The PDK used here is ASAP7 with modified .lib files: the timing, capacitance and power values were changed, while the .lef, .gds and wire RC files are unchanged. All results below are for the modified .lib, and differ from what the original PDK gives.

--- config.mk ---
export PLATFORM = asap7
export DESIGN_NAME = data_pipe_rr_arbiter
export DESIGN_NICKNAME = d
export VERILOG_FILES = /design/src/rtl/data_pipe_rr_arbiter_pkg.sv /design/src/rtl/data_pipe_rr_pick.sv /design/src/rtl/data_pipe_rr_arbiter.sv
export SDC_FILE = /design/constraint.sdc
export NUM_CORES = 1
export LEC_CHECK = 0
export BUFFER_PORTS_ARGS = -buffer_cell BUFx2_ASAP7_75t_R
export CAP_MARGIN = 20
export CORE_UTILIZATION = 56
export CORNER = TC
export DETAILED_ROUTE_END_ITERATION = 8
export GPL_TIMING_DRIVEN = 0
export PLACE_DENSITY = 0.81
export REMOVE_ABC_BUFFERS = 1
export SLEW_MARGIN = 25
export SYNTH_ARGS = -nofsm -noshare
export SYNTH_HDL_FRONTEND = slang
export SYNTH_SLANG_ARGS = --single-unit
export TC_NLDM_LIB_FILES = /design/modified/asap7sc7p5t_AO_RVT_TT_nldm_211120.lib /design/modified/asap7sc7p5t_INVBUF_RVT_TT_nldm_220122.lib /design/modified/asap7sc7p5t_OA_RVT_TT_nldm_211120.lib /design/modified/asap7sc7p5t_SIMPLE_RVT_TT_nldm_211120.lib /design/modified/asap7sc7p5t_SEQ_RVT_TT_nldm_220123.lib
--- constraint.sdc ---
# times in ps, capacitances in fF
create_clock -name clock -period 661 [get_ports clock]
set_input_delay 99.15 -clock clock [delete_from_list [all_inputs] [get_ports clock]]
set_output_delay 99.15 -clock clock [all_outputs]
set_load 0.5 [all_outputs]
--- src/rtl/data_pipe_rr_arbiter_pkg.sv ---
// Shared types for the data_pipe round-robin arbiter and its interconnect.
// Holds the arbiter state encoding and the path-index width helper.
package data_pipe_arb_pkg;

    typedef enum logic [2:0] {
        IDLE,
        ARB,
        SWITCH,
        LOCK,
        RELEASE
    } arb_state_e;

    function automatic int nsize_of(input int num);
        return (num <= 2)  ? 1 :
               (num <= 4)  ? 2 :
               (num <= 8)  ? 3 :
               (num <= 16) ? 4 : 5;
    endfunction

endpackage

--- src/rtl/data_pipe_rr_pick.sv ---
// Circular first-one search over req, starting at pointer.
// Purely combinational; pointer is assumed to be below NUM.
module data_pipe_rr_pick
    import data_pipe_arb_pkg::*;
#(
    parameter int NUM   = 8,
    parameter int NSIZE = nsize_of(NUM)
) (
    input  logic [NUM-1:0]   req,
    input  logic [NSIZE-1:0] pointer,
    output logic [NSIZE-1:0] index,
    output logic             found
);

    always_comb begin
        int k;
        k     = 0;
        index = '0;
        found = 1'b0;
        for (int i = 0; i < NUM; i++) begin
            k = int'(pointer) + i;
            // explicit wrap keeps non-power-of-two NUM inside 0..NUM-1
            if (k >= NUM) begin
                k = k - NUM;
            end
            if (!found && req[k]) begin
                found = 1'b1;
                index = NSIZE'(k);
            end
        end
    end

endmodule

--- src/rtl/data_pipe_rr_arbiter.sv ---
// Packet-locked round-robin arbiter driving sw/vld_sw/prio of data_inf.
// Optional lock watchdog enabled by defining DATA_PIPE_ARB_TIMEOUT_EN.
module data_pipe_rr_arbiter
    import data_pipe_arb_pkg::*;
#(
    parameter int NUM     = 8,
    parameter int NSIZE   = nsize_of(NUM),
    parameter int TIMEOUT = 1024
) (
    input  logic             clock,
    input  logic             rst_n,
    input  logic             clk_en,
    input  logic [NUM-1:0]   req,
    input  logic [NUM-1:0]   last,
    input  logic             xfer,
    input  logic [NSIZE-1:0] curr_path,
    input  logic             down_idle,
    output logic [NSIZE-1:0] sw,
    output logic             vld_sw,
    output logic [NUM-1:0]   prio,
    output logic             busy,
    output logic             timeout
);

    if (NUM < 2 || NUM > 32 || TIMEOUT < 2) begin : g_bad_param
        $error("data_pipe_rr_arbiter: NUM must be 2..32, TIMEOUT >= 2");
    end

    arb_state_e       state_q;
    arb_state_e       state_d;
    logic [NSIZE-1:0] sw_q;
    logic [NSIZE-1:0] sw_d;
    logic [NSIZE-1:0] ptr_q;
    logic [NSIZE-1:0] ptr_d;
    logic [NSIZE-1:0] ptr_next;
    logic [NSIZE-1:0] pick_idx;
    logic             pick_found;
    logic             any_req;
    logic             pkt_end;

    assign any_req  = |req;
    assign pkt_end  = xfer && last[sw_q];
    assign ptr_next = (sw_q == NSIZE'(NUM - 1)) ? '0 : sw_q + NSIZE'(1);

    data_pipe_rr_pick #(
        .NUM   (NUM),
        .NSIZE (NSIZE)
    ) u_pick (
        .req     (req),
        .pointer (ptr_q),
        .index   (pick_idx),
        .found   (pick_found)
    );

`ifdef DATA_PIPE_ARB_TIMEOUT_EN
    localparam int CW = $clog2(TIMEOUT);

    logic [CW-1:0] cnt_q;
    logic [CW-1:0] cnt_d;
    logic          to_q;
    logic          to_d;
    logic          cnt_hit;

    assign cnt_hit = (cnt_q == CW'(TIMEOUT - 1));
`endif

    always_comb begin
        state_d = state_q;
        sw_d    = sw_q;
        ptr_d   = ptr_q;
`ifdef DATA_PIPE_ARB_TIMEOUT_EN
        cnt_d   = cnt_q;
        to_d    = 1'b0;
`endif
        if (clk_en) begin
            unique case (state_q)
                IDLE: begin
                    if (any_req) begin
                        state_d = ARB;
                    end
                end
                ARB: begin
                    if (pick_found) begin
                        sw_d    = pick_idx;
                        state_d = SWITCH;
                    end else begin
                        state_d = IDLE;
                    end
                end
                SWITCH: begin
                    if (curr_path == sw_q) begin
                        state_d = LOCK;
`ifdef DATA_PIPE_ARB_TIMEOUT_EN
                        cnt_d   = '0;
`endif
                    end
                end
                LOCK: begin
                    if (pkt_end) begin
                        ptr_d   = ptr_next;
                        state_d = RELEASE;
                    end
`ifdef DATA_PIPE_ARB_TIMEOUT_EN
                    else if (xfer) begin
                        cnt_d = '0;
                    end else if (cnt_hit) begin
                        // stalled lock: give the bus away as if last arrived
                        ptr_d   = ptr_next;
                        state_d = RELEASE;
                        to_d    = 1'b1;
                    end else begin
                        cnt_d = cnt_q + CW'(1);
                    end
`endif
                end
                RELEASE: begin
                    if (down_idle) begin
                        state_d = any_req ? ARB : IDLE;
                    end
                end
                default: begin
                    state_d = IDLE;
                end
            endcase
        end
    end

    always_ff @(posedge clock or negedge rst_n) begin
        if (!rst_n) begin
            state_q <= IDLE;
            sw_q    <= '0;
            ptr_q   <= '0;
        end else begin
            state_q <= state_d;
            sw_q    <= sw_d;
            ptr_q   <= ptr_d;
        end
    end

`ifdef DATA_PIPE_ARB_TIMEOUT_EN
    always_ff @(posedge clock or negedge rst_n) begin
        if (!rst_n) begin
            cnt_q <= '0;
            to_q  <= 1'b0;
        end else begin
            cnt_q <= cnt_d;
            to_q  <= to_d;
        end
    end

    assign timeout = to_q;
`else
    assign timeout = 1'b0;
`endif

    always_comb begin
        prio = '0;
        if (state_q == LOCK) begin
            prio[sw_q] = 1'b1;
        end
    end

    assign sw     = sw_q;
    assign vld_sw = (state_q == LOCK);
    assign busy   = (state_q != IDLE);

endmodule

--- asap7_excerpts/config.mk ---
# Excerpt of asap7/config.mk
# A value set with ?= is a default, which the design's own settings replace.
export DONT_USE_CELLS          = *x1p*_ASAP7* *xp*_ASAP7*
export DONT_USE_CELLS          += SDF* ICG*
export IO_PLACER_H             ?= M4
export IO_PLACER_V             ?= M5
export PLACE_DENSITY ?= 0.60
export MIN_ROUTING_LAYER       ?= M2
export MIN_CLK_ROUTING_LAYER   ?= M4
export MAX_ROUTING_LAYER       ?= M7
--- asap7_excerpts/tech.lef ---
# Excerpt of asap7/lef/asap7_tech_1x_201209.lef
LAYER M1
  TYPE ROUTING ;
  DIRECTION VERTICAL ;
  PITCH 0.036 ;
  WIDTH 0.018 ;
END M1
LAYER M2
  TYPE ROUTING ;
  DIRECTION HORIZONTAL ;
  WIDTH 0.018 ;
  PITCH 0.045 0.036 ;
END M2
LAYER M3
  TYPE ROUTING ;
  DIRECTION VERTICAL ;
  PITCH 0.036 ;
  WIDTH 0.018 ;
END M3
LAYER M4
  TYPE ROUTING ;
  DIRECTION HORIZONTAL ;
  PITCH 0.048 ;
  WIDTH 0.024 ;
END M4
LAYER M5
  TYPE ROUTING ;
  DIRECTION VERTICAL ;
  PITCH 0.048 ;
  WIDTH 0.024 ;
END M5
LAYER M6
  TYPE ROUTING ;
  DIRECTION HORIZONTAL ;
  PITCH 0.064 ;
  WIDTH 0.032 ;
END M6
LAYER M7
  TYPE ROUTING ;
  DIRECTION VERTICAL ;
  PITCH 0.064 ;
  WIDTH 0.032 ;
  TYPE ROUTING ;
  DIRECTION VERTICAL ;
END M7
# Excerpt of asap7/lef/asap7sc7p5t_28_R_1x_220121a.lef
SITE asap7sc7p5t
  CLASS CORE ;
  SIZE 0.054 BY 0.270 ;
END asap7sc7p5t
--- asap7_excerpts/setRC.tcl ---
# Excerpt of asap7/setRC.tcl
# kohm/um and fF/um, for estimates until the routed wires are extracted.
set_layer_rc -layer M2 -resistance 4.62311E-02 -capacitance 1.84542E-01
set_layer_rc -layer M3 -resistance 3.63251E-02 -capacitance 1.53955E-01
set_layer_rc -layer M4 -resistance 2.03083E-02 -capacitance 1.89434E-01
set_layer_rc -layer M5 -resistance 1.93005E-02 -capacitance 1.71593E-01
set_layer_rc -layer M6 -resistance 1.18619E-02 -capacitance 1.76146E-01
set_layer_rc -layer M7 -resistance 1.25311E-02 -capacitance 1.47030E-01
set_wire_rc -signal -resistance 3.23151E-02 -capacitance 1.73323E-01
set_wire_rc -clock -resistance 5.13971E-02 -capacitance 1.44549E-01
--- asap7_excerpts/modified/cells.lib ---
/* modified .lib: these are not the original PDK's values */
/* An excerpt, not the whole library; the values are the modified ones that the flow read. Cells:
   for some kinds of gate, the type with the most instances after synthesis of run 1. Some cells of
   the worst setup path after synthesis of run 1 are included. Delay tables are given for some arcs
   of that path, cut to the rows and columns near its slews and loads. Of an arc's conditions, only
   those that set its delay on the path are kept. The other tables are samples, cut to their first
   index points. All files have the units and conditions of the first. Other cells, attributes and
   tables are omitted. */
/* /design/modified/asap7sc7p5t_AO_RVT_TT_nldm_211120.lib (modified) */
library (asap7sc7p5t_AO_RVT_TT_nldm_211120) {
  delay_model : table_lookup;
  capacitive_load_unit (1,ff);
  leakage_power_unit : "1pW";
  time_unit : "1ps";
  voltage_unit : "1V";
  nom_voltage : 0.7;
  lu_table_template (delay_template_7x7_x1) {
    variable_1 : input_net_transition;
    variable_2 : total_output_net_capacitance;
  }
  cell (AO21x1_ASAP7_75t_R) {
    area : 0.08748;
    leakage_power () {
      value : 76.4398;
    }
    pin (Y) {
      direction : output;
      function : "(A1 * A2) + (B)";
      timing () {
        related_pin : "A1";
        timing_sense : positive_unate;
        timing_type : combinational;
        cell_rise (delay_template_7x7_x1) {
          index_1 ("5, 10, 20");
          index_2 ("0.72, 1.44");
          values ( \
            "18.6796, 22.346", \
            "19.9208, 23.5854", \
            "22.2008, 25.8692" \
          );
        }
      }
    }
    pin (A1) {
      direction : input;
      capacitance : 0.556025;
    }
    pin (A2) {
      direction : input;
      capacitance : 0.57002;
    }
    pin (B) {
      direction : input;
      capacitance : 0.570737;
    }
  }
}
/* /design/modified/asap7sc7p5t_INVBUF_RVT_TT_nldm_220122.lib (modified) */
library (asap7sc7p5t_INVBUF_RVT_TT_nldm_211120) {
  lu_table_template (delay_template_7x7_x1) {
    variable_1 : input_net_transition;
    variable_2 : total_output_net_capacitance;
  }
  cell (BUFx2_ASAP7_75t_R) {
    area : 0.0729;
    leakage_power () {
      value : 102.319;
    }
    pin (Y) {
      direction : output;
      function : "A";
    }
    pin (A) {
      direction : input;
      capacitance : 0.427423;
    }
  }
  cell (BUFx3_ASAP7_75t_R) {
    area : 0.08748;
    pin (Y) {
      direction : output;
      function : "A";
      timing () {
        related_pin : "A";
        timing_sense : positive_unate;
        timing_type : combinational;
        cell_fall (delay_template_7x7_x1) {
          index_1 ("20, 40, 80, 160");
          index_2 ("5.76, 11.52");
          values ( \
            "54.2672, 66.8836", \
            "66.7707, 79.7637", \
            "84.1826, 97.62", \
            "108.249, 122.205" \
          );
        }
      }
    }
    pin (A) {
      direction : input;
      capacitance : 0.503672;
    }
  }
  cell (INVx1_ASAP7_75t_R) {
    area : 0.04374;
    leakage_power () {
      value : 43.485;
    }
    pin (Y) {
      direction : output;
      function : "!A";
      timing () {
        related_pin : "A";
        timing_sense : negative_unate;
        timing_type : combinational;
        cell_rise (delay_template_7x7_x1) {
          index_1 ("5, 10, 20");
          index_2 ("0.72, 1.44");
          values ( \
            "9.32465, 13.2857", \
            "11.7441, 15.6815", \
            "15.6508, 20.6126" \
          );
        }
      }
    }
    pin (A) {
      direction : input;
      capacitance : 0.663323;
    }
  }
}
/* /design/modified/asap7sc7p5t_OA_RVT_TT_nldm_211120.lib (modified) */
library (asap7sc7p5t_OA_RVT_TT_nldm_211120) {
  lu_table_template (delay_template_7x7_x1) {
    variable_1 : input_net_transition;
    variable_2 : total_output_net_capacitance;
  }
  power_lut_template (power_template_7x7_x1) {
    variable_1 : input_transition_time;
    variable_2 : total_output_net_capacitance;
  }
  cell (OA211x2_ASAP7_75t_R) {
    area : 0.11664;
    leakage_power () {
      value : 110.912;
    }
    pin (Y) {
      direction : output;
      function : "(A1 * B * C) + (A2 * B * C)";
      timing () {
        related_pin : "B";
        timing_sense : positive_unate;
        timing_type : combinational;
        when : "(A1 * !A2 * C)";
        cell_rise (delay_template_7x7_x1) {
          index_1 ("10, 20, 40");
          index_2 ("1.44, 2.88");
          values ( \
            "54.0664, 62.0191", \
            "58.6587, 66.6075", \
            "67.7284, 75.5307" \
          );
        }
      }
      internal_power () {
        related_pin : "C";
        when : "(!A1 * A2 * B)";
        rise_power (power_template_7x7_x1) {
          index_1 ("5, 10");
          index_2 ("1.44, 2.88, 5.76");
          values ( \
            "0.286448, 0.295857, 0.307879", \
            "0.283448, 0.293069, 0.305916" \
          );
        }
      }
    }
    pin (A1) {
      direction : input;
      capacitance : 0.551544;
    }
    pin (A2) {
      direction : input;
      capacitance : 0.584106;
    }
    pin (B) {
      direction : input;
      capacitance : 0.445008;
    }
    pin (C) {
      direction : input;
      capacitance : 0.457033;
    }
  }
}
/* /design/modified/asap7sc7p5t_SIMPLE_RVT_TT_nldm_211120.lib (modified) */
library (asap7sc7p5t_SIMPLE_RVT_TT_nldm_211120) {
  lu_table_template (delay_template_7x7_x1) {
    variable_1 : input_net_transition;
    variable_2 : total_output_net_capacitance;
  }
  power_lut_template (power_template_7x7_x1) {
    variable_1 : input_transition_time;
    variable_2 : total_output_net_capacitance;
  }
  cell (AND2x2_ASAP7_75t_R) {
    area : 0.08748;
    leakage_power () {
      value : 136.305;
    }
    pin (Y) {
      direction : output;
      function : "(A * B)";
    }
    pin (A) {
      direction : input;
      capacitance : 0.531659;
    }
    pin (B) {
      direction : input;
      capacitance : 0.578954;
    }
  }
  cell (AND4x1_ASAP7_75t_R) {
    area : 0.10206;
    pin (Y) {
      direction : output;
      function : "(A * B * C * D)";
      timing () {
        related_pin : "B";
        timing_sense : positive_unate;
        timing_type : combinational;
        cell_rise (delay_template_7x7_x1) {
          index_1 ("20, 40, 80");
          index_2 ("1.44, 2.88");
          values ( \
            "49.5473, 59.3078", \
            "55.7609, 65.3621", \
            "64.8673, 74.9844" \
          );
        }
      }
    }
    pin (A) {
      direction : input;
      capacitance : 0.654082;
    }
    pin (B) {
      direction : input;
      capacitance : 0.607773;
    }
    pin (C) {
      direction : input;
      capacitance : 0.604234;
    }
    pin (D) {
      direction : input;
      capacitance : 0.624557;
    }
  }
  cell (NAND2x1_ASAP7_75t_R) {
    area : 0.08748;
    leakage_power () {
      value : 43.793;
    }
    pin (Y) {
      direction : output;
      function : "(!A) + (!B)";
      timing () {
        related_pin : "A";
        timing_sense : negative_unate;
        timing_type : combinational;
        cell_rise (delay_template_7x7_x1) {
          index_1 ("5, 10");
          index_2 ("0.72, 1.44, 2.88");
          values ( \
            "21.1693, 27.2163, 39.0105", \
            "24.6687, 30.9142, 42.669" \
          );
        }
      }
      internal_power () {
        related_pin : "B";
        rise_power (power_template_7x7_x1) {
          index_1 ("5, 10");
          index_2 ("0.72, 1.44");
          values ( \
            "0.191956, 0.199592", \
            "0.184404, 0.190387" \
          );
        }
      }
    }
    pin (A) {
      direction : input;
      capacitance : 1.109;
    }
    pin (B) {
      direction : input;
      capacitance : 1.10917;
    }
  }
  cell (NOR2x1_ASAP7_75t_R) {
    area : 0.08748;
    leakage_power () {
      value : 71.3946;
    }
    pin (Y) {
      direction : output;
      function : "(!A * !B)";
      timing () {
        related_pin : "A";
        timing_sense : negative_unate;
        timing_type : combinational;
        cell_rise (delay_template_7x7_x1) {
          index_1 ("5, 10");
          index_2 ("0.72, 1.44");
          values ( \
            "10.4457, 13.6034", \
            "12.138, 15.3206" \
          );
        }
      }
    }
    pin (A) {
      direction : input;
      capacitance : 1.11151;
    }
    pin (B) {
      direction : input;
      capacitance : 1.12907;
    }
  }
  cell (OR3x1_ASAP7_75t_R) {
    area : 0.08748;
    leakage_power () {
      value : 53.3447;
    }
    pin (Y) {
      direction : output;
      function : "(A) + (B) + (C)";
      timing () {
        related_pin : "A";
        timing_sense : positive_unate;
        timing_type : combinational;
        cell_rise (delay_template_7x7_x1) {
          index_1 ("10, 20");
          index_2 ("1.44, 2.88, 5.76");
          values ( \
            "22.9043, 30.3019, 44.8098", \
            "26.565, 33.9707, 48.5102" \
          );
        }
      }
    }
    pin (A) {
      direction : input;
      capacitance : 0.467292;
    }
    pin (B) {
      direction : input;
      capacitance : 0.436919;
    }
    pin (C) {
      direction : input;
      capacitance : 0.437145;
    }
  }
  cell (TIEHIx1_ASAP7_75t_R) {
    area : 0.04374;
    leakage_power () {
      value : 0.666393;
    }
    pin (H) {
      direction : output;
      function : "1";
    }
  }
  cell (XNOR2x2_ASAP7_75t_R) {
    area : 0.16038;
    leakage_power () {
      value : 193.96;
    }
    pin (Y) {
      direction : output;
      function : "(A * B) + (!A * !B)";
    }
    pin (A) {
      direction : input;
      capacitance : 0.787851;
    }
    pin (B) {
      direction : input;
      capacitance : 0.761682;
    }
  }
  cell (XOR2x2_ASAP7_75t_R) {
    area : 0.16038;
    pin (Y) {
      direction : output;
      function : "(A * !B) + (!A * B)";
      timing () {
        related_pin : "A";
        timing_sense : negative_unate;
        timing_type : combinational;
        when : "B";
        cell_rise (delay_template_7x7_x1) {
          index_1 ("40, 80");
          index_2 ("1.44, 2.88, 5.76");
          values ( \
            "58.285, 63.5316, 72.5224", \
            "68.6092, 73.8283, 82.803" \
          );
        }
      }
    }
    pin (A) {
      direction : input;
      capacitance : 0.745878;
    }
    pin (B) {
      direction : input;
      capacitance : 0.787345;
    }
  }
}
/* /design/modified/asap7sc7p5t_SEQ_RVT_TT_nldm_220123.lib (modified) */
library (asap7sc7p5t_SEQ_RVT_TT_nldm_220123) {
  lu_table_template (delay_template_7x7) {
    variable_1 : input_net_transition;
    variable_2 : total_output_net_capacitance;
  }
  power_lut_template (passive_power_template_7x1) {
    variable_1 : input_transition_time;
  }
  cell (DFFASRHQNx1_ASAP7_75t_R) {
    area : 0.37908;
    leakage_power () {
      value : 251.043;
    }
    pin (QN) {
      direction : output;
      function : "IQN";
      timing () {
        related_pin : "CLK";
        timing_sense : non_unate;
        timing_type : rising_edge;
        cell_fall (delay_template_7x7) {
          index_1 ("5, 10, 20");
          index_2 ("1.44, 2.88");
          values ( \
            "75.5729, 87.3809", \
            "77.8153, 89.629", \
            "82.182, 93.9981" \
          );
        }
      }
    }
    pin (CLK) {
      direction : input;
      capacitance : 0.374948;
      internal_power () {
        when : "(!D * !RESETN * !SETN * !QN)";
        rise_power (passive_power_template_7x1) {
          index_1 ("5, 10, 20");
          values ( \
            "0.419212, 0.41465, 0.406988" \
          );
        }
      }
    }
    pin (D) {
      direction : input;
      capacitance : 0.45496;
    }
    pin (RESETN) {
      direction : input;
      capacitance : 0.59923;
    }
    pin (SETN) {
      direction : input;
      capacitance : 0.874355;
    }
    ff (IQN,IQNN) {
      clear : "!SETN";
      clocked_on : "CLK";
      next_state : "!D";
      preset : "!RESETN";
    }
  }
}
Results with the modified .lib:
* After elaboration in Yosys (flattened, before gate mapping)
Cells that the tools add are included.
** Storage, ports and cells
- Logic and storage cells :: 130
- Bits in registers :: 9
- Input port bits :: 24
- Output and inout port bits :: 14
** Cells by class
- Add/sub/neg operators :: 16
- Multiplexer cells :: 61
- Order comparisons :: 18
- Reduce and logical (&&, ||, !) cells :: 22
- Equality and inequality tests :: 10
** Operators with widths (count)
- $lt 32x5->1 const B :: 8
- $mux 32 :: 8
- $ge 32x5->1 const B :: 7
- $sub 32x5->32 const B :: 7
- $mux 3 :: 13
- $bmux 1 s3 :: 9
- $mux 1 :: 27
- $add 3x3->4 const B :: 4
- $pmux 3 s5 :: 1
- $logic_and 1x1->1 :: 9
- $add 3x2->4 const B :: 2
- $mux 8 :: 1
- $reduce_or 8->1 :: 1
- $logic_not 1->1 :: 7
- $eq 3x2->1 const B :: 2
- $eq 3x3->1 const B :: 2
- $ne 2x2->1 const B :: 3
- $reduce_and 3->1 :: 2
- $reduce_and 5->1 :: 1
- $sub 3x4->5 const B :: 1
- $add 3x1->4 const B :: 1
- $ge 3x4->1 const B :: 1
- $lt 3x4->1 const B :: 1
- $add 3x1->3 const B :: 1
- other kinds (8) :: 8

* Logic depth before layout (Yosys ltp)
Gate-level depths: netlist of run 1.
- Depth in word-level cells :: 29
- Depth in mapped cells :: 10
- Gate-level depth less buffers :: 8

* Cells and area by module
Synthesis of run 1 repeated with hierarchy kept, for this count alone.
** Second synthesis, totals
- Cells, all modules :: 234
- Area total of the unflattened synthesis :: 26.229 µm²
** Modules (own cells, without submodules)
- data_pipe_rr_pick :: times used 1, cells an instance 138, area each 14.288 µm², sequential area each 0.000 µm²
- data_pipe_rr_arbiter :: times used 1, cells an instance 96, area each 11.941 µm², sequential area each 3.412 µm²

* Worst setup path after synthesis of run 1
Ideal clock, no wire load.
- Path kind :: reg-to-reg
- Start :: register ptr_q[1]
- End :: register sw_q[1] (netlist: sw[1])
- Path buffers :: 2
- Library setup time :: 34.8 ps
- Cell stages (with the launch flop) :: 10
- Data arrival time :: 572.9 ps
- Clock period less this slack :: 607.7 ps
- Path slack :: 53.3 ps
- Cell sequence :: DFFASRHQNx1 -> BUFx3 -> BUFx3 -> XOR2x2 -> OR3x1 -> AND4x1 -> AND5x1 -> OR4x1 -> OA211x2 -> OA31x2
** On the way
- Cells in the longest elaborated chain, start to end :: 28
** RTL lines
- from (decl) :: line data_pipe_rr_arbiter.sv:33 : logic [NSIZE-1:0] ptr_q;
- from (signal assigned) :: line data_pipe_rr_arbiter.sv:136 : ptr_q <= ptr_d;
- parallel branches: the longest is 28 deep, another holds $sub 32x5->32
- to (signal assigned) :: line data_pipe_rr_arbiter.sv:135 : sw_q <= sw_d;
- to (decl) :: line data_pipe_rr_arbiter.sv:31 : logic [NSIZE-1:0] sw_q;
Several ways; the timed one is not identified. The select of a mux whose other input is x is not followed.
A chain may end at the register's enable or synchronous reset.

* Final worst setup path of run 1
Same ends and word-level chain as after synthesis.

* The excerpt's cells in the synthesized netlist of run 1
** Instances and area
- OA211x2 :: count 25, area 2.916 µm²
- INVx1 :: count 22, area 0.962 µm²
- NAND2x1 :: count 14, area 1.225 µm²
- AO21x1 :: count 12, area 1.050 µm²
- AND2x2 :: count 11, area 0.962 µm²
- OR3x1 :: count 11, area 0.962 µm²
- DFFASRHQNx1 :: count 9, area 3.412 µm²
- BUFx2 :: count 8, area 0.583 µm²
- XNOR2x2 :: count 6, area 0.962 µm²
- AND4x1 :: count 6, area 0.612 µm²
- NOR2x1 :: count 6, area 0.525 µm²
- XOR2x2 :: count 5, area 0.802 µm²
- BUFx3 :: count 5, area 0.437 µm²
- TIEHIx1 :: count 1, area 0.044 µm²
- other types (22) :: count 67, area 7.684 µm²
- total :: count 208, area 23.138 µm²

* Slew, load and delay along the worst setup path after synthesis of run 1
Ideal clock, no wire load.
** Launch
- Path kind :: reg-to-reg
- Launch clock arrival :: 0.0 ps
** Arc by arc
- DFFASRHQNx1 :: arc CLK->QN, edges rise->fall, input transition 0.0 ps, load capacitance 2.38 fF, cell delay 81.0 ps, arrival at the output 81.0 ps
- BUFx3 :: arc A->Y, edges fall->fall, input transition 44.9 ps, load capacitance 6.60 fF, cell delay 70.8 ps, arrival at the output 151.8 ps
- BUFx3 :: arc A->Y, edges fall->fall, input transition 39.2 ps, load capacitance 7.02 fF, cell delay 69.1 ps, arrival at the output 220.9 ps
- XOR2x2 :: arc A->Y, edges fall->rise, input transition 40.5 ps, load capacitance 0.93 fF, cell delay 56.6 ps, arrival at the output 277.5 ps
- OR3x1 :: arc A->Y, edges rise->rise, input transition 16.1 ps, load capacitance 2.23 fF, cell delay 29.2 ps, arrival at the output 306.7 ps
- AND4x1 :: arc B->Y, edges rise->rise, input transition 29.0 ps, load capacitance 2.24 fF, cell delay 57.8 ps, arrival at the output 364.5 ps
- AND5x1 :: arc C->Y, edges rise->rise, input transition 39.4 ps, load capacitance 2.14 fF, cell delay 71.1 ps, arrival at the output 435.5 ps
- OR4x1 :: arc C->Y, edges rise->rise, input transition 40.3 ps, load capacitance 0.45 fF, cell delay 29.0 ps, arrival at the output 464.5 ps
- OA211x2 :: arc B->Y, edges rise->rise, input transition 10.8 ps, load capacitance 1.20 fF, cell delay 53.1 ps, arrival at the output 517.6 ps
- OA31x2 :: arc A3->Y, edges rise->rise, input transition 27.1 ps, load capacitance 0.45 fF, cell delay 55.3 ps, arrival at the output 572.9 ps
** At the end point
- Data arrival time :: 572.9 ps
- Required time :: 626.2 ps
- Path slack :: 53.3 ps

Results with the modified .lib:
==> summary.txt, run 1 <==
Route
  • Post-detailed-route wirelength per cell: 1.72 um
  • Post-DR vias/cell: 7.03
  • WL M2: 174 um
  • Total Routed Length: 521 um
  • Routed M4 length: 57 um
  • Count of TritonRoute iterations in the first routing pass: 3
  • Post-DRT Antenna Nets: 0
  • Total via count in the routed design: 2129
  • M3 wire len: 269 um
  • DRC: 0
  • Number of design-rule violations left by the first detailed-router iteration: 45

Status
  • Violated checks: setup timing
  • Result of the run: finished with violations

Timing
  • Max Fclk: 1500 MHz
  • Post-route minimum period: 666 ps
  • # setup viols final: 1
  • Relative slew margins: 0.574
  • Final worst slack: -4.72 ps
  • Final max-slew violation count: 0
  • Clock tree skew after final layout: 4.08 ps
  • Least-Margin Pin Slew: 136 ps
  • Total Neg Setup Slack: -4.72 ps
  • Portion of the clock cycle consumed by the worst path in the final layout: 1.01
  • Final hold vios: 0
  • Hold slack final: 20.7 ps
  • Setup repair after global routing missed its margin: true

Critical path
  • Endpoint of the lowest-slack register-to-register path: sw[1]$_DFFE_PN0P_
  • Maximum net fanout on the critical path: 8
  • Startpoint type of the worst setup path: flop
  • Worst reg2reg setup slack: -5 ps
  • Reg-to-reg startpoint: ptr_q[1]$_DFFE_PN0P_
  • Maximum single-stage delay on the critical path: 86 ps
  • Worst setup path end: sw[1]$_DFFE_PN0P_
  • Crit Path Class: reg2reg
  • Origin of the worst setup path: ptr_q[1]$_DFFE_PN0P_
  • Number of cells on the worst reg-to-reg path: 11
  • Cells along the critical path: BUFx6f -> BUFx6f -> BUFx12f -> NAND2x2 -> OA211x2 -> AO21x2 -> OA21x2 -> AND5x2 -> OR4x1 -> OA211x2 -> OA31x2
  • Critical Path End Type: flop
  • WP data required: 737 ps
  • Max stage delay cell, worst path: DFFASRHQNx1_ASAP7_75t_R
  • Data arrival time at the worst-slack endpoint: 741 ps

Yosys
  • Synthesized area per cell: 0.111 sq um
  • Most used flip-flop cell after synthesis: DFFASRHQNx1_ASAP7_75t_R
  • Dominant cell type by area after synthesis: DFFASRHQNx1_ASAP7_75t_R
  • Share of flip-flops with an asynchronous set or reset after synthesis: 1.00
  • Top cell type's share of synthesized area: 0.147
  • Post-synthesis cell type count: 36
  • Warning count from the yosys run: 1
  • Dominant cells by area after synthesis: DFFASRHQNx1_ASAP7_75t_R, OA211x2_ASAP7_75t_R, NAND2x1_ASAP7_75t_R
  • Proportion of synthesized chip area in sequential cells: 0.147
  • Mapped cell area: 23.1 sq um
  • Number of flip-flops and latches in the synthesized netlist: 9
  • Leading cell type by number of instances after synthesis: OA211x2_ASAP7_75t_R
  • Ranking of synthesized cells by instance count: OA211x2_ASAP7_75t_R, INVx1_ASAP7_75t_R, NAND2x1_ASAP7_75t_R, AO21x1_ASAP7_75t_R
  • Post-Syn Instances: 208

GRT
  • Maximum number of pins on one net before global-route repair: 13
  • Total overflow reported by the global router: 0
  • Vias in the first global route: 1936
  • First-pass GRT wire length: 848 um
  • Global routing usage summed across all routing layers: 0.0943

Layout
  • Design Area, Final: 29.1 sq um
  • Layout cell share with drive strength beyond 1: 0.537
  • Final #Nets: 282
  • Total area of sequential cells: 3.41 sq um
  • Growth of design area from synthesis to finish: 26.0%
  • Antenna Cells: 0
  • Footprint of the multi-input gates: 17.6 sq um
  • Number of fill cells in the layout: 214

CTS
  • Master cell of the clock root buffer: BUFx2_ASAP7_75t_R
  • Maximum clock path buffer count: 2
  • Clock transition time at the flip-flop clock pins of the worst setup and hold paths: 32 ps
  • CTS tree: built
  • CTS sink cnt: 9
  • H-tree levels: 1
  • Post-CTS Hold Fix Bufs: 0
  • Number of buffers created by CTS: 3
  • Skew-Pair Late Insertion Delay: 79 ps

Floorplanning
  • Num ports: 38
  • Std-Cell Rows: 23
  • Die span in x: 8.43 um
  • Die Footprint: 71.0 sq um
  • Core ar.: 39.6 sq um
  • Die height: 8.43 um
  • Starting density of the core: 0.585

Pwr
  • Maximum VDD drop: 4.73 mV
  • Power per unit of standard cell area: 14300 nW/um^2
  • Leakage power summed over all cells: 17.4 nW

Placement
  • Worst Setup Slack post-DPL: -136 ps
  • Post-DP Area: 26.5 sq um
  • Sum of net half-perimeters after detailed placement: 381 um
  • RePlAce Congestion: 0.497
  • Quantity of I/O buffers inserted on ports: 36

Min path
  • Hold Path Class: in2async

Flow run
  • Max-cap check violation count: 0
## registers in the layout, indices dropped and copies added (netlist names)
register  flops
sw            3
state_q       3
ptr_q         3
## power by group
group	switching (mW)	leakage (nW)	internal (mW)
clock network	0.00500	0.205	0.00749
registers	0.0169	1.40	0.0416
logic	0.137	15.8	0.208
total	0.159	17.4	0.257
## cell families (layout without fill, tap and decap cells)
logic type	count (synthesis)	count (layout)	share of synthesized area
and+or+nand+nor	85	85	0.353
buffers and inverters	39	80	0.111
DFF	9	9	0.147
xor gates and xnor gates	11	11	0.0762
other	2	10	0.00378
AOI/OAI and AO/OA	62	62	0.309
## cell type report
class,instances,area share
multi-input combinational,158,0.605
tie,10,0.0150
timing repair buffer,53,0.171
inverter,23,0.0355
clock buffer,4,0.0100
sequential,9,0.117
tap,46,0.0460
## per-layer routing
metal,share of wire,vias to the layer above,global-route usage
M1,-,832,-
M5,0.038,0,0.0302
M3,0.52,151,0.203
M6,0,0,0
M2,0.33,1122,0.202
M7,0,-,0
M4,0.11,24,0.0222
## stage by stage
stage               power [mW]   util  cells
floorplan                0.319      -    200
global placement         0.350  0.655    282
detailed placement       0.358  0.669    286
CTS                      0.405  0.726    301
global route             0.427  0.737    303
finish                   0.415  0.737    303
## critical path: cells and delay by family (launching register included)
family | cells | cell delay, ps
AOI/OAI and AO/OA | 5 | 322
buffers and inverters | 3 | 124
DFF | 1 | 86
and+or+nand+nor | 3 | 126
## cell usage in the layout, fill, tap and decap left out, types with 2 or more instances in the layout
cell and n:
BUFx12f_ASAP7_75t_R 3, XOR2x2_ASAP7_75t_R 5, DFFASRHQNx1_ASAP7_75t_R 9, AOI211x1_ASAP7_75t_R 2
NOR2x1_ASAP7_75t_R 6, AND4x1_ASAP7_75t_R 5, INVx2_ASAP7_75t_R 2, NAND2x2_ASAP7_75t_R 5
AO21x1_ASAP7_75t_R 12, BUFx2_ASAP7_75t_R 40, AND5x2_ASAP7_75t_R 2, BUFx3_ASAP7_75t_R 8
OA22x2_ASAP7_75t_R 2, OA211x2_ASAP7_75t_R 25, TIEHIx1_ASAP7_75t_R 9, NAND2x1_ASAP7_75t_R 11
XNOR2x2_ASAP7_75t_R 6, OA31x2_ASAP7_75t_R 2, OR2x2_ASAP7_75t_R 8, AND3x1_ASAP7_75t_R 10
INVx1_ASAP7_75t_R 21, AND2x2_ASAP7_75t_R 11, OA21x2_ASAP7_75t_R 9, NOR3x1_ASAP7_75t_R 3
OR3x1_ASAP7_75t_R 10, OR4x1_ASAP7_75t_R 8, OAI21x1_ASAP7_75t_R 6, BUFx6f_ASAP7_75t_R 6
## repair_timing
action | CTS | global route
resized for setup | 11 | 3
pin swaps | 8 | 7
setup buffers | 11 | 2
setup endpoints to repair | 3 | 2
## worst min path at each step
| stage | cells after the start | end |
|---|---|---|
| finish | 1 | sw[2]$_DFFE_PN0P_ |
| CTS | 1 | sw[2]$_DFFE_PN0P_ |
| global placement | 1 | sw[1]$_DFFE_PN0P_ |
| detailed placement | 1 | sw[0]$_DFFE_PN0P_ |
| floorplan | 0 | ptr_q[0]$_DFFE_PN0P_ |
| global route | 1 | sw[2]$_DFFE_PN0P_ |
(Power assumes the default switching activity.)
==> inputs of run 2 (changes only) <==
CORE_MARGIN = 1.5   (was default)
Results with the modified .lib:
==> run 2 against run 1 <==
The flow now finishes without violations. Sequential share of layout area barely moved. Largest cell class unchanged. Count of clock-buffer cells in the layout stayed put. Total power increased by 1.7%. Non-clock buffer count grew 1. Global-route usage decreased by 2.0 points. Clock skew shrank 0.065 ps. Register-to-register slack gained 14 ps.
==> summary.txt, run 2 (synthesis results as in run 1) <==
Floorplanning
  • Core ar.: 39.6 sq um (unchanged)
  • Die Footprint: 88.9 sq um (+25%)
  • Die height: 9.43 um (+12%)
  • Starting density of the core: 0.585 (unchanged)
  • Num ports: 38 (unchanged)
  • Die span in x: 9.43 um (+12%)
  • Std-Cell Rows: 23 (unchanged)

Layout
  • Layout cell share with drive strength beyond 1: 0.535 (-0.00208)
  • Antenna Cells: 0 (unchanged)
  • Final #Nets: 283 (+0.35%)
  • Leading cell types in the layout, fill and taps excluded: BUFx2_ASAP7_75t_R, OA211x2_ASAP7_75t_R, INVx1_ASAP7_75t_R
  • Most common library cell in the layout ignoring fill and taps: BUFx2_ASAP7_75t_R
  • Growth of design area from synthesis to finish: 26.5%
  • Final instance count without filler cells: 304 (+0.33%)

Timing
  • Final hold vios: 0 (unchanged)
  • Post-route minimum period: 652 ps (-13.7 ps)
  • Total Neg Setup Slack: 0 ps (+4.72 ps)
  • # setup viols final: 0 (-1)
  • Portion of the clock cycle consumed by the worst path in the final layout: 0.986 (-0.0208)
  • Setup repair after global routing missed its margin: true
  • Max Fclk: 1530 MHz (+2.1%)
  • Final worst slack: 9.02 ps (+13.7 ps)
  • Clock tree skew after final layout: 4.02 ps (-0.0648 ps)
  • Least-Margin Pin Slew: 137 ps (+0.909 ps)
  • Relative slew margins: 0.572 (-0.00284)
  • Final max-slew violation count: 0 (unchanged)
  • Hold slack final: 22.4 ps (+1.67 ps)

Placement
  • Sum of net half-perimeters after detailed placement: 406 um (+6.4%)
  • Cell count after placement: 286 (unchanged)
  • Quantity of I/O buffers inserted on ports: 36 (unchanged)
  • RePlAce Congestion: 0.506 (+1.8%)
  • Worst Setup Slack post-DPL: -138 ps (-1.60 ps)

Route
  • Total Routed Length: 549 um (+5.4%)
  • Total via count in the routed design: 2135 (+0.28%)
  • WL M2: 190 um (+9.2%)
  • Count of TritonRoute iterations in the first routing pass: 3 (unchanged)
  • M3 wire len: 284 um (+5.6%)
  • DRC: 0 (unchanged)
  • Uppermost metal layer occupied by signal nets: M5
  • Routed M4 length: 55 um (-3.5%)
  • Post-DR vias/cell: 7.02 (about the same)
  • Post-detailed-route wirelength per cell: 1.81 um (+5.0%)
  • Number of design-rule violations left by the first detailed-router iteration: 42 (-6.7%)
  • Post-DRT Antenna Nets: 0 (unchanged)

GRT
  • Global routing usage summed across all routing layers: 0.0745 (-0.0198)
  • Maximum number of pins on one net before global-route repair: 13 (unchanged)
  • Total overflow reported by the global router: 0 (unchanged)
  • Vias in the first global route: 2008 (+3.7%)
  • First-pass GRT wire length: 876 um (+3.3%)

Critical path
  • Endpoint of the lowest-slack register-to-register path: sw[1]$_DFFE_PN0P_
  • Gate family responsible for the most delay along the worst path: simple AND/OR/NAND/NOR gates
  • Worst setup path end: sw[1]$_DFFE_PN0P_
  • Reg-to-reg startpoint: ptr_q[1]$_DFFE_PN0P_
  • WP data required: 719 ps (-17 ps)
  • Maximum net fanout on the critical path: 7 (-1)
  • Max stage delay cell, worst path: DFFASRHQNx1_ASAP7_75t_R
  • Number of cells on the worst reg-to-reg path: 10 (-1)
  • Origin of the worst setup path: ptr_q[1]$_DFFE_PN0P_
  • Buffers & Inverters on Critical Path: 2 (-1)
  • Number of gates on the worst path with buffers counted: 10 (-1)
  • Maximum single-stage delay on the critical path: 105 ps (+20 ps)
  • Worst reg2reg setup slack: 9 ps (+14 ps)
  • Crit Path Class: reg2reg
  • Most frequent cell on the critical path: OA211x2_ASAP7_75t_R
  • Startpoint type of the worst setup path: flop
  • Cells along the critical path: BUFx6f -> BUFx12f -> NAND2x1 -> OA211x2 -> OR3x1 -> AND4x2 -> AND5x2 -> OR4x1 -> OA211x2 -> OA31x2
  • Data arrival time at the worst-slack endpoint: 710 ps (-31 ps)
  • Critical Path End Type: flop

CTS
  • Master cell of the clock root buffer: BUFx2_ASAP7_75t_R
  • Clock transition time at the flip-flop clock pins of the worst setup and hold paths: 31 ps (about the same)
  • Maximum clock path buffer count: 2 (unchanged)
  • H-tree levels: 1 (unchanged)
  • CTS tree: built
  • Skew-Pair Late Insertion Delay: 77 ps (about the same)
  • Post-CTS Hold Fix Bufs: 0 (unchanged)
  • Number of buffers created by CTS: 3 (unchanged)
  • CTS sink cnt: 9 (unchanged)

Pwr
  • Clock network fraction of design power: 0.029 (about the same)
  • Power per unit of standard cell area: 14400 nW/um^2 (+1.3%)
  • Sequential power share: 0.140 (about the same)
  • Overall power: 0.423 mW (+1.7%)
  • Net switching power figure: 0.160 mW (+0.58%)
  • Fraction of power consumed by combinational cells: 0.831 (+0.002)
  • Maximum VDD drop: 5.10 mV (+7.7%)
  • Internal power component: 0.263 mW (+2.4%)
  • Switching share of power: 0.378 (-0.00418)
  • Leakage power summed over all cells: 17.4 nW (+0.22%)

Min path
  • Hold Path Class: in2async

Flow run
  • Max-cap check violation count: 0 (unchanged)

Status
  • Result of the run: finished, final reports clean
[run 2: area by class of cell]
class | count | area [sq um]
repair buffers | 54 | 5.07
fillers | 190 | 10.3
inverters | 23 | 1.04
tie cells | 10 | 0.437
flip-flops and latches | 9 | 3.41
multi-input cells | 158 | 17.7
well taps | 46 | 1.34
clock buffers | 4 | 0.292
[run 2: how the worst min path moves through the flow]
stage / start / endpoint / slack [ps] / cells past startpoint
floorplan: rst_n / ptr_q[0]$_DFFE_PN0P_ / 72 / 0
global placement: rst_n / sw[1]$_DFFE_PN0P_ / 112 / 1
detailed placement: rst_n / sw[1]$_DFFE_PN0P_ / 112 / 1
CTS: rst_n / sw[0]$_DFFE_PN0P_ / 23 / 1
global route: rst_n / sw[1]$_DFFE_PN0P_ / 21 / 1
finish: rst_n / sw[1]$_DFFE_PN0P_ / 22 / 1
[run 2: power by group through the flow]
stage | Sequential [mW] | Clock (mW) | Combinational [mW]
finish | 0.0592 | 0.0123 | 0.351
floorplan | 0.0680 | 0 | 0.251
global route | 0.0603 | 0.0128 | 0.361
global placement | 0.0722 | 0 | 0.278
detailed placement | 0.0645 | 0 | 0.294
CTS | 0.0585 | 0.0121 | 0.338
[run 2: what timing repair did]
| item | in CTS | in global routing |
|---|---|---|
| hold endpoints to repair | 0 | 0 |
| pin swaps | 10 | 5 |
| gates resized for setup | 10 | 3 |
| setup buffers | 13 | 2 |
| endpoints found under the setup margin | 3 | 2 |
[run 2: per-layer routing]
layer  up-vias  global-route usage
M1         834                   -
M2        1147               0.158
M3         132               0.159
M4          22              0.0180
M5           0              0.0216
M6           0                   0
M7           -                   0
[run 2: stage by stage]
step	area, sq um	util
detailed placement	26.5	0.669
global placement	25.9	0.655
CTS	28.9	0.731
finish	29.3	0.739
global route	29.3	0.739
floorplan	21.9	-
==> inputs of run 3 (changes only) <==
ABC_AREA = 1   (was default)
CORE_UTILIZATION = 57   (was 56)
PLACE_DENSITY = 0.82   (was 0.81)
Results with the modified .lib:
==> run 3 against run 2 <==
Clock skew grew 1.3 ps. Final cell count grew 7.2%. Sequential share of layout area shrank 0.13 points. Area after synthesis grew 11%. Setup slack gained 38 ps. Non-clock buffer count shrank 14. Core utilization shrank 5.7 points. Die area grew 6.4%. Via count shrank 3.3%. Global-route usage shrank 0.69 points. Critical endpoint unchanged. Largest cell class unchanged. Largest power group unchanged.
==> summary.txt, run 3 <==
Pwr
  • Internal power component: 0.211 mW (-20%)
  • Overall power: 0.420 mW (-0.56%)
  • Clock network fraction of design power: 0.029 (about the same)
  • Net switching power figure: 0.209 mW (+31%)
  • Power per unit of standard cell area: 14200 nW/um^2 (-1.7%)
  • Maximum VDD drop: 2.52 mV (-51%)
  • Leakage power summed over all cells: 16.0 nW (-8.2%)
  • Fraction of power consumed by combinational cells: 0.816 (-0.015)
  • Switching share of power: 0.497 (+0.119)
  • Sequential power share: 0.156 (+0.016)

Timing
  • # setup viols final: 0 (unchanged)
  • Final max-slew violation count: 0 (unchanged)
  • Total Neg Setup Slack: 0 ps (unchanged)
  • Final worst slack: 46.7 ps (+37.7 ps)
  • Setup repair after global routing missed its margin: false
  • Post-route minimum period: 614 ps (-37.7 ps)
  • Least-Margin Pin Slew: 164 ps (+27.2 ps)
  • Max Fclk: 1630 MHz (+6.1%)
  • Hold slack final: 22.2 ps (-0.159 ps)
  • Portion of the clock cycle consumed by the worst path in the final layout: 0.929 (-0.0570)
  • Final hold vios: 0 (unchanged)
  • Clock tree skew after final layout: 5.34 ps (+1.33 ps)
  • Relative slew margins: 0.487 (-0.0849)

Yosys
  • Most used flip-flop cell after synthesis: DFFASRHQNx1_ASAP7_75t_R
  • Ranking of synthesized cells by instance count: INVx1_ASAP7_75t_R, NOR2x1_ASAP7_75t_R, AND3x1_ASAP7_75t_R, AOI21x1_ASAP7_75t_R, AOI211x1_ASAP7_75t_R
  • Proportion of synthesized chip area in sequential cells: 0.132 (-0.0152)
  • Post-synthesis cell type count: 35 (-2.8%)
  • Leading cell type by number of instances after synthesis: INVx1_ASAP7_75t_R
  • Share of flip-flops with an asynchronous set or reset after synthesis: 1.00 (unchanged)
  • Dominant cell type by area after synthesis: NOR2x1_ASAP7_75t_R
  • Warning count from the yosys run: 1 (unchanged)
  • Number of flip-flops and latches in the synthesized netlist: 9 (unchanged)
  • Mapped cell area: 25.8 sq um (+11%)
  • Synthesized area per cell: 0.108 sq um (-3.0%)
  • Post-Syn Instances: 239 (+15%)
  • Top cell type's share of synthesized area: 0.136 (-0.0118)
  • Dominant cells by area after synthesis: NOR2x1_ASAP7_75t_R, DFFASRHQNx1_ASAP7_75t_R, AOI21x1_ASAP7_75t_R

Route
  • Total via count in the routed design: 2065 (-3.3%)
  • Post-detailed-route wirelength per cell: 1.58 um (-12%)
  • Post-DRT Antenna Nets: 0 (unchanged)
  • Total Routed Length: 516 um (-6.0%)
  • Count of TritonRoute iterations in the first routing pass: 2 (-1)
  • DRC: 0 (unchanged)
  • Post-DR vias/cell: 6.33 (-9.8%)
  • Number of design-rule violations left by the first detailed-router iteration: 32 (-24%)

Critical path
  • Number of gates on the worst path with buffers counted: 17 (+7)
  • Reg-to-reg startpoint: ptr_q[0]$_DFFE_PN0P_
  • Maximum single-stage delay on the critical path: 116 ps (+11 ps)
  • Gate family responsible for the most delay along the worst path: buffers and inverters
  • Number of cells on the worst reg-to-reg path: 17 (+7)
  • Most frequent cell on the critical path: NOR2x1_ASAP7_75t_R
  • Maximum net fanout on the critical path: 7 (unchanged)
  • WP data required: 713 ps (-6 ps)
  • Buffers & Inverters on Critical Path: 6 (+4)
  • Worst setup path end: sw[1]$_DFFE_PN0P_
  • Origin of the worst setup path: ptr_q[0]$_DFFE_PN0P_
  • Endpoint of the lowest-slack register-to-register path: sw[1]$_DFFE_PN0P_
  • Max stage delay cell, worst path: DFFASRHQNx1_ASAP7_75t_R
  • Cells along the critical path: BUFx6f -> BUFx6f -> INVx1 -> NOR2x1 -> NOR2x1 -> NOR2x1 -> INVx1 -> AOI21x1 -> NOR2x2 -> INVx1 -> NOR2x1 -> AO21x1 -> AO21x1 -> NOR2x1 -> INVx1 -> NOR3x1 -> AOI21x1
  • Startpoint type of the worst setup path: flop
  • Data arrival time at the worst-slack endpoint: 666 ps (-44 ps)
  • Crit Path Class: reg2reg
  • Critical Path End Type: flop
  • Worst reg2reg setup slack: 47 ps (+38 ps)

Floorplanning
  • Starting density of the core: 0.594 (+0.00969)
  • Num ports: 38 (unchanged)
  • Die Footprint: 94.6 sq um (+6.4%)
  • Std-Cell Rows: 24 (+4.3%)
  • Die height: 9.73 um (+3.2%)
  • Die span in x: 9.73 um (+3.2%)
  • Core ar.: 43.4 sq um (+9.7%)

GRT
  • First-pass GRT wire length: 865 um (-1.3%)
  • Global routing usage summed across all routing layers: 0.0677 (-0.00686)
  • Total overflow reported by the global router: 0 (unchanged)
  • Vias in the first global route: 1924 (-4.2%)
  • Maximum number of pins on one net before global-route repair: 12 (-1)

CTS
  • Skew-Pair Late Insertion Delay: 76 ps (about the same)
  • Count of buffers added by post-CTS timing repair for setup: 0 (-13)
  • Maximum clock path buffer count: 2 (unchanged)
  • Clock transition time at the flip-flop clock pins of the worst setup and hold paths: 31 ps (about the same)
  • CTS sink cnt: 9 (unchanged)
  • Master cell of the clock root buffer: BUFx2_ASAP7_75t_R
  • Number of buffers created by CTS: 3 (unchanged)
  • H-tree levels: 1 (unchanged)
  • Gates resized, CTS repair: 0 (-10)
  • CTS tree: built
  • Post-CTS Hold Fix Bufs: 0 (unchanged)

Layout
  • Final instance count without filler cells: 326 (+7.2%)
  • Leading cell types in the layout, fill and taps excluded: INVx1_ASAP7_75t_R, NOR2x1_ASAP7_75t_R, BUFx2_ASAP7_75t_R
  • Growth of design area from synthesis to finish: 14.8%
  • Layout cell share with drive strength beyond 1: 0.317 (-0.218)
  • Design Area, Final: 29.6 sq um (+1.1%)
  • Final #Nets: 303 (+7.1%)
  • Finished Core Util: 0.682 (-0.0574)
  • Most common library cell in the layout ignoring fill and taps: INVx1_ASAP7_75t_R
  • Antenna Cells: 0 (unchanged)

Flow run
  • Max-cap check violation count: 0 (unchanged)

Min path
  • Hold Path Class: in2async

Placement
  • RePlAce Congestion: 0.510 (+0.89%)
  • Cell count after placement: 322 (+13%)
  • Quantity of I/O buffers inserted on ports: 36 (unchanged)
  • Worst Setup Slack post-DPL: 53.2 ps (+191 ps)
  • Post-DP Area: 29.3 sq um (+11%)
  • Sum of net half-perimeters after detailed placement: 455 um (+12%)

Status
  • Result of the run: finished, final reports clean
## run 3: cell count changes after synthesis, sizes merged, moves of 10 or more
cell,previous run,this run
NOR2,6,47
INV,23,56
AND3,11,21
AOI21,1,18
OA211,25,0
NAND2,16,4
## run 3: worst reg2reg max path, stage delays in order, from the launching register on
cell	delay (ps)
DFFASRHQNx1_ASAP7_75t_R	116
BUFx6f_ASAP7_75t_R	78
BUFx6f_ASAP7_75t_R	55
INVx1_ASAP7_75t_R	43
NOR2x1_ASAP7_75t_R	25
NOR2x1_ASAP7_75t_R	25
NOR2x1_ASAP7_75t_R	16
INVx1_ASAP7_75t_R	24
AOI21x1_ASAP7_75t_R	22
NOR2x2_ASAP7_75t_R	23
INVx1_ASAP7_75t_R	30
NOR2x1_ASAP7_75t_R	24
AO21x1_ASAP7_75t_R	24
AO21x1_ASAP7_75t_R	20
NOR2x1_ASAP7_75t_R	13
INVx1_ASAP7_75t_R	18
NOR3x1_ASAP7_75t_R	19
AOI21x1_ASAP7_75t_R	15
## run 3: area by class of cell
type                            instances  area (sq um)
Fill cell                             275          13.8
Tie cell                               10         0.437
Sequential cell                         9          3.41
Inverter                               56          2.70
Multi-Input combinational cell        159          18.2
Timing Repair Buffer                   40          3.18
Clock buffer                            4         0.292
Tap cell                               48          1.40
## run 3: how the worst min path moves through the flow
stage | from | slack, ps | to | cells after the start
2_1_floorplan | rst_n | 72 | ptr_q[0]$_DFFE_PN0P_ | 0
3_3_place_gp | state_q[2]$_DFFE_PN0P_ | 106 | state_q[2]$_DFFE_PN0P_ | 1
3_5_place_dp | state_q[2]$_DFFE_PN0P_ | 107 | state_q[2]$_DFFE_PN0P_ | 1
4_1_cts | rst_n | 21 | state_q[0]$_DFFE_PN0P_ | 1
5_1_grt | rst_n | 19 | state_q[0]$_DFFE_PN0P_ | 1
6_report | rst_n | 22 | state_q[0]$_DFFE_PN0P_ | 1
## run 3: logic make-up after synthesis
logic type             Yosys count  share of synthesized area
flip-flops                       9                      0.132
AO/OA/AOI/OAI                   52                      0.260
AND/OR/NAND/NOR                 97                      0.382
buffers and inverters           69                      0.159
other                            2                    0.00339
XOR/XNOR                        10                     0.0627
## run 3: per-layer routing
layer | up-vias | track usage | wire length, um
M5 | 0 | 0.0213 | 25
M6 | 0 | 0 | 0
M1 | 827 | - | -
M3 | 128 | 0.149 | 270
M2 | 1080 | 0.135 | 179
M7 | - | 0 | 0
M4 | 30 | 0.0184 | 41
## run 3: power by group through the flow
stage | Clock (mW) | Sequential, mW | Combinational, mW
after global routing | 0.0127 | 0.0665 | 0.358
final | 0.0120 | 0.0655 | 0.343
after global placement | 0 | 0.0732 | 0.325
after CTS | 0.0122 | 0.0654 | 0.343
after detailed placement | 0 | 0.0661 | 0.343
after floorplan | 0 | 0.0691 | 0.294
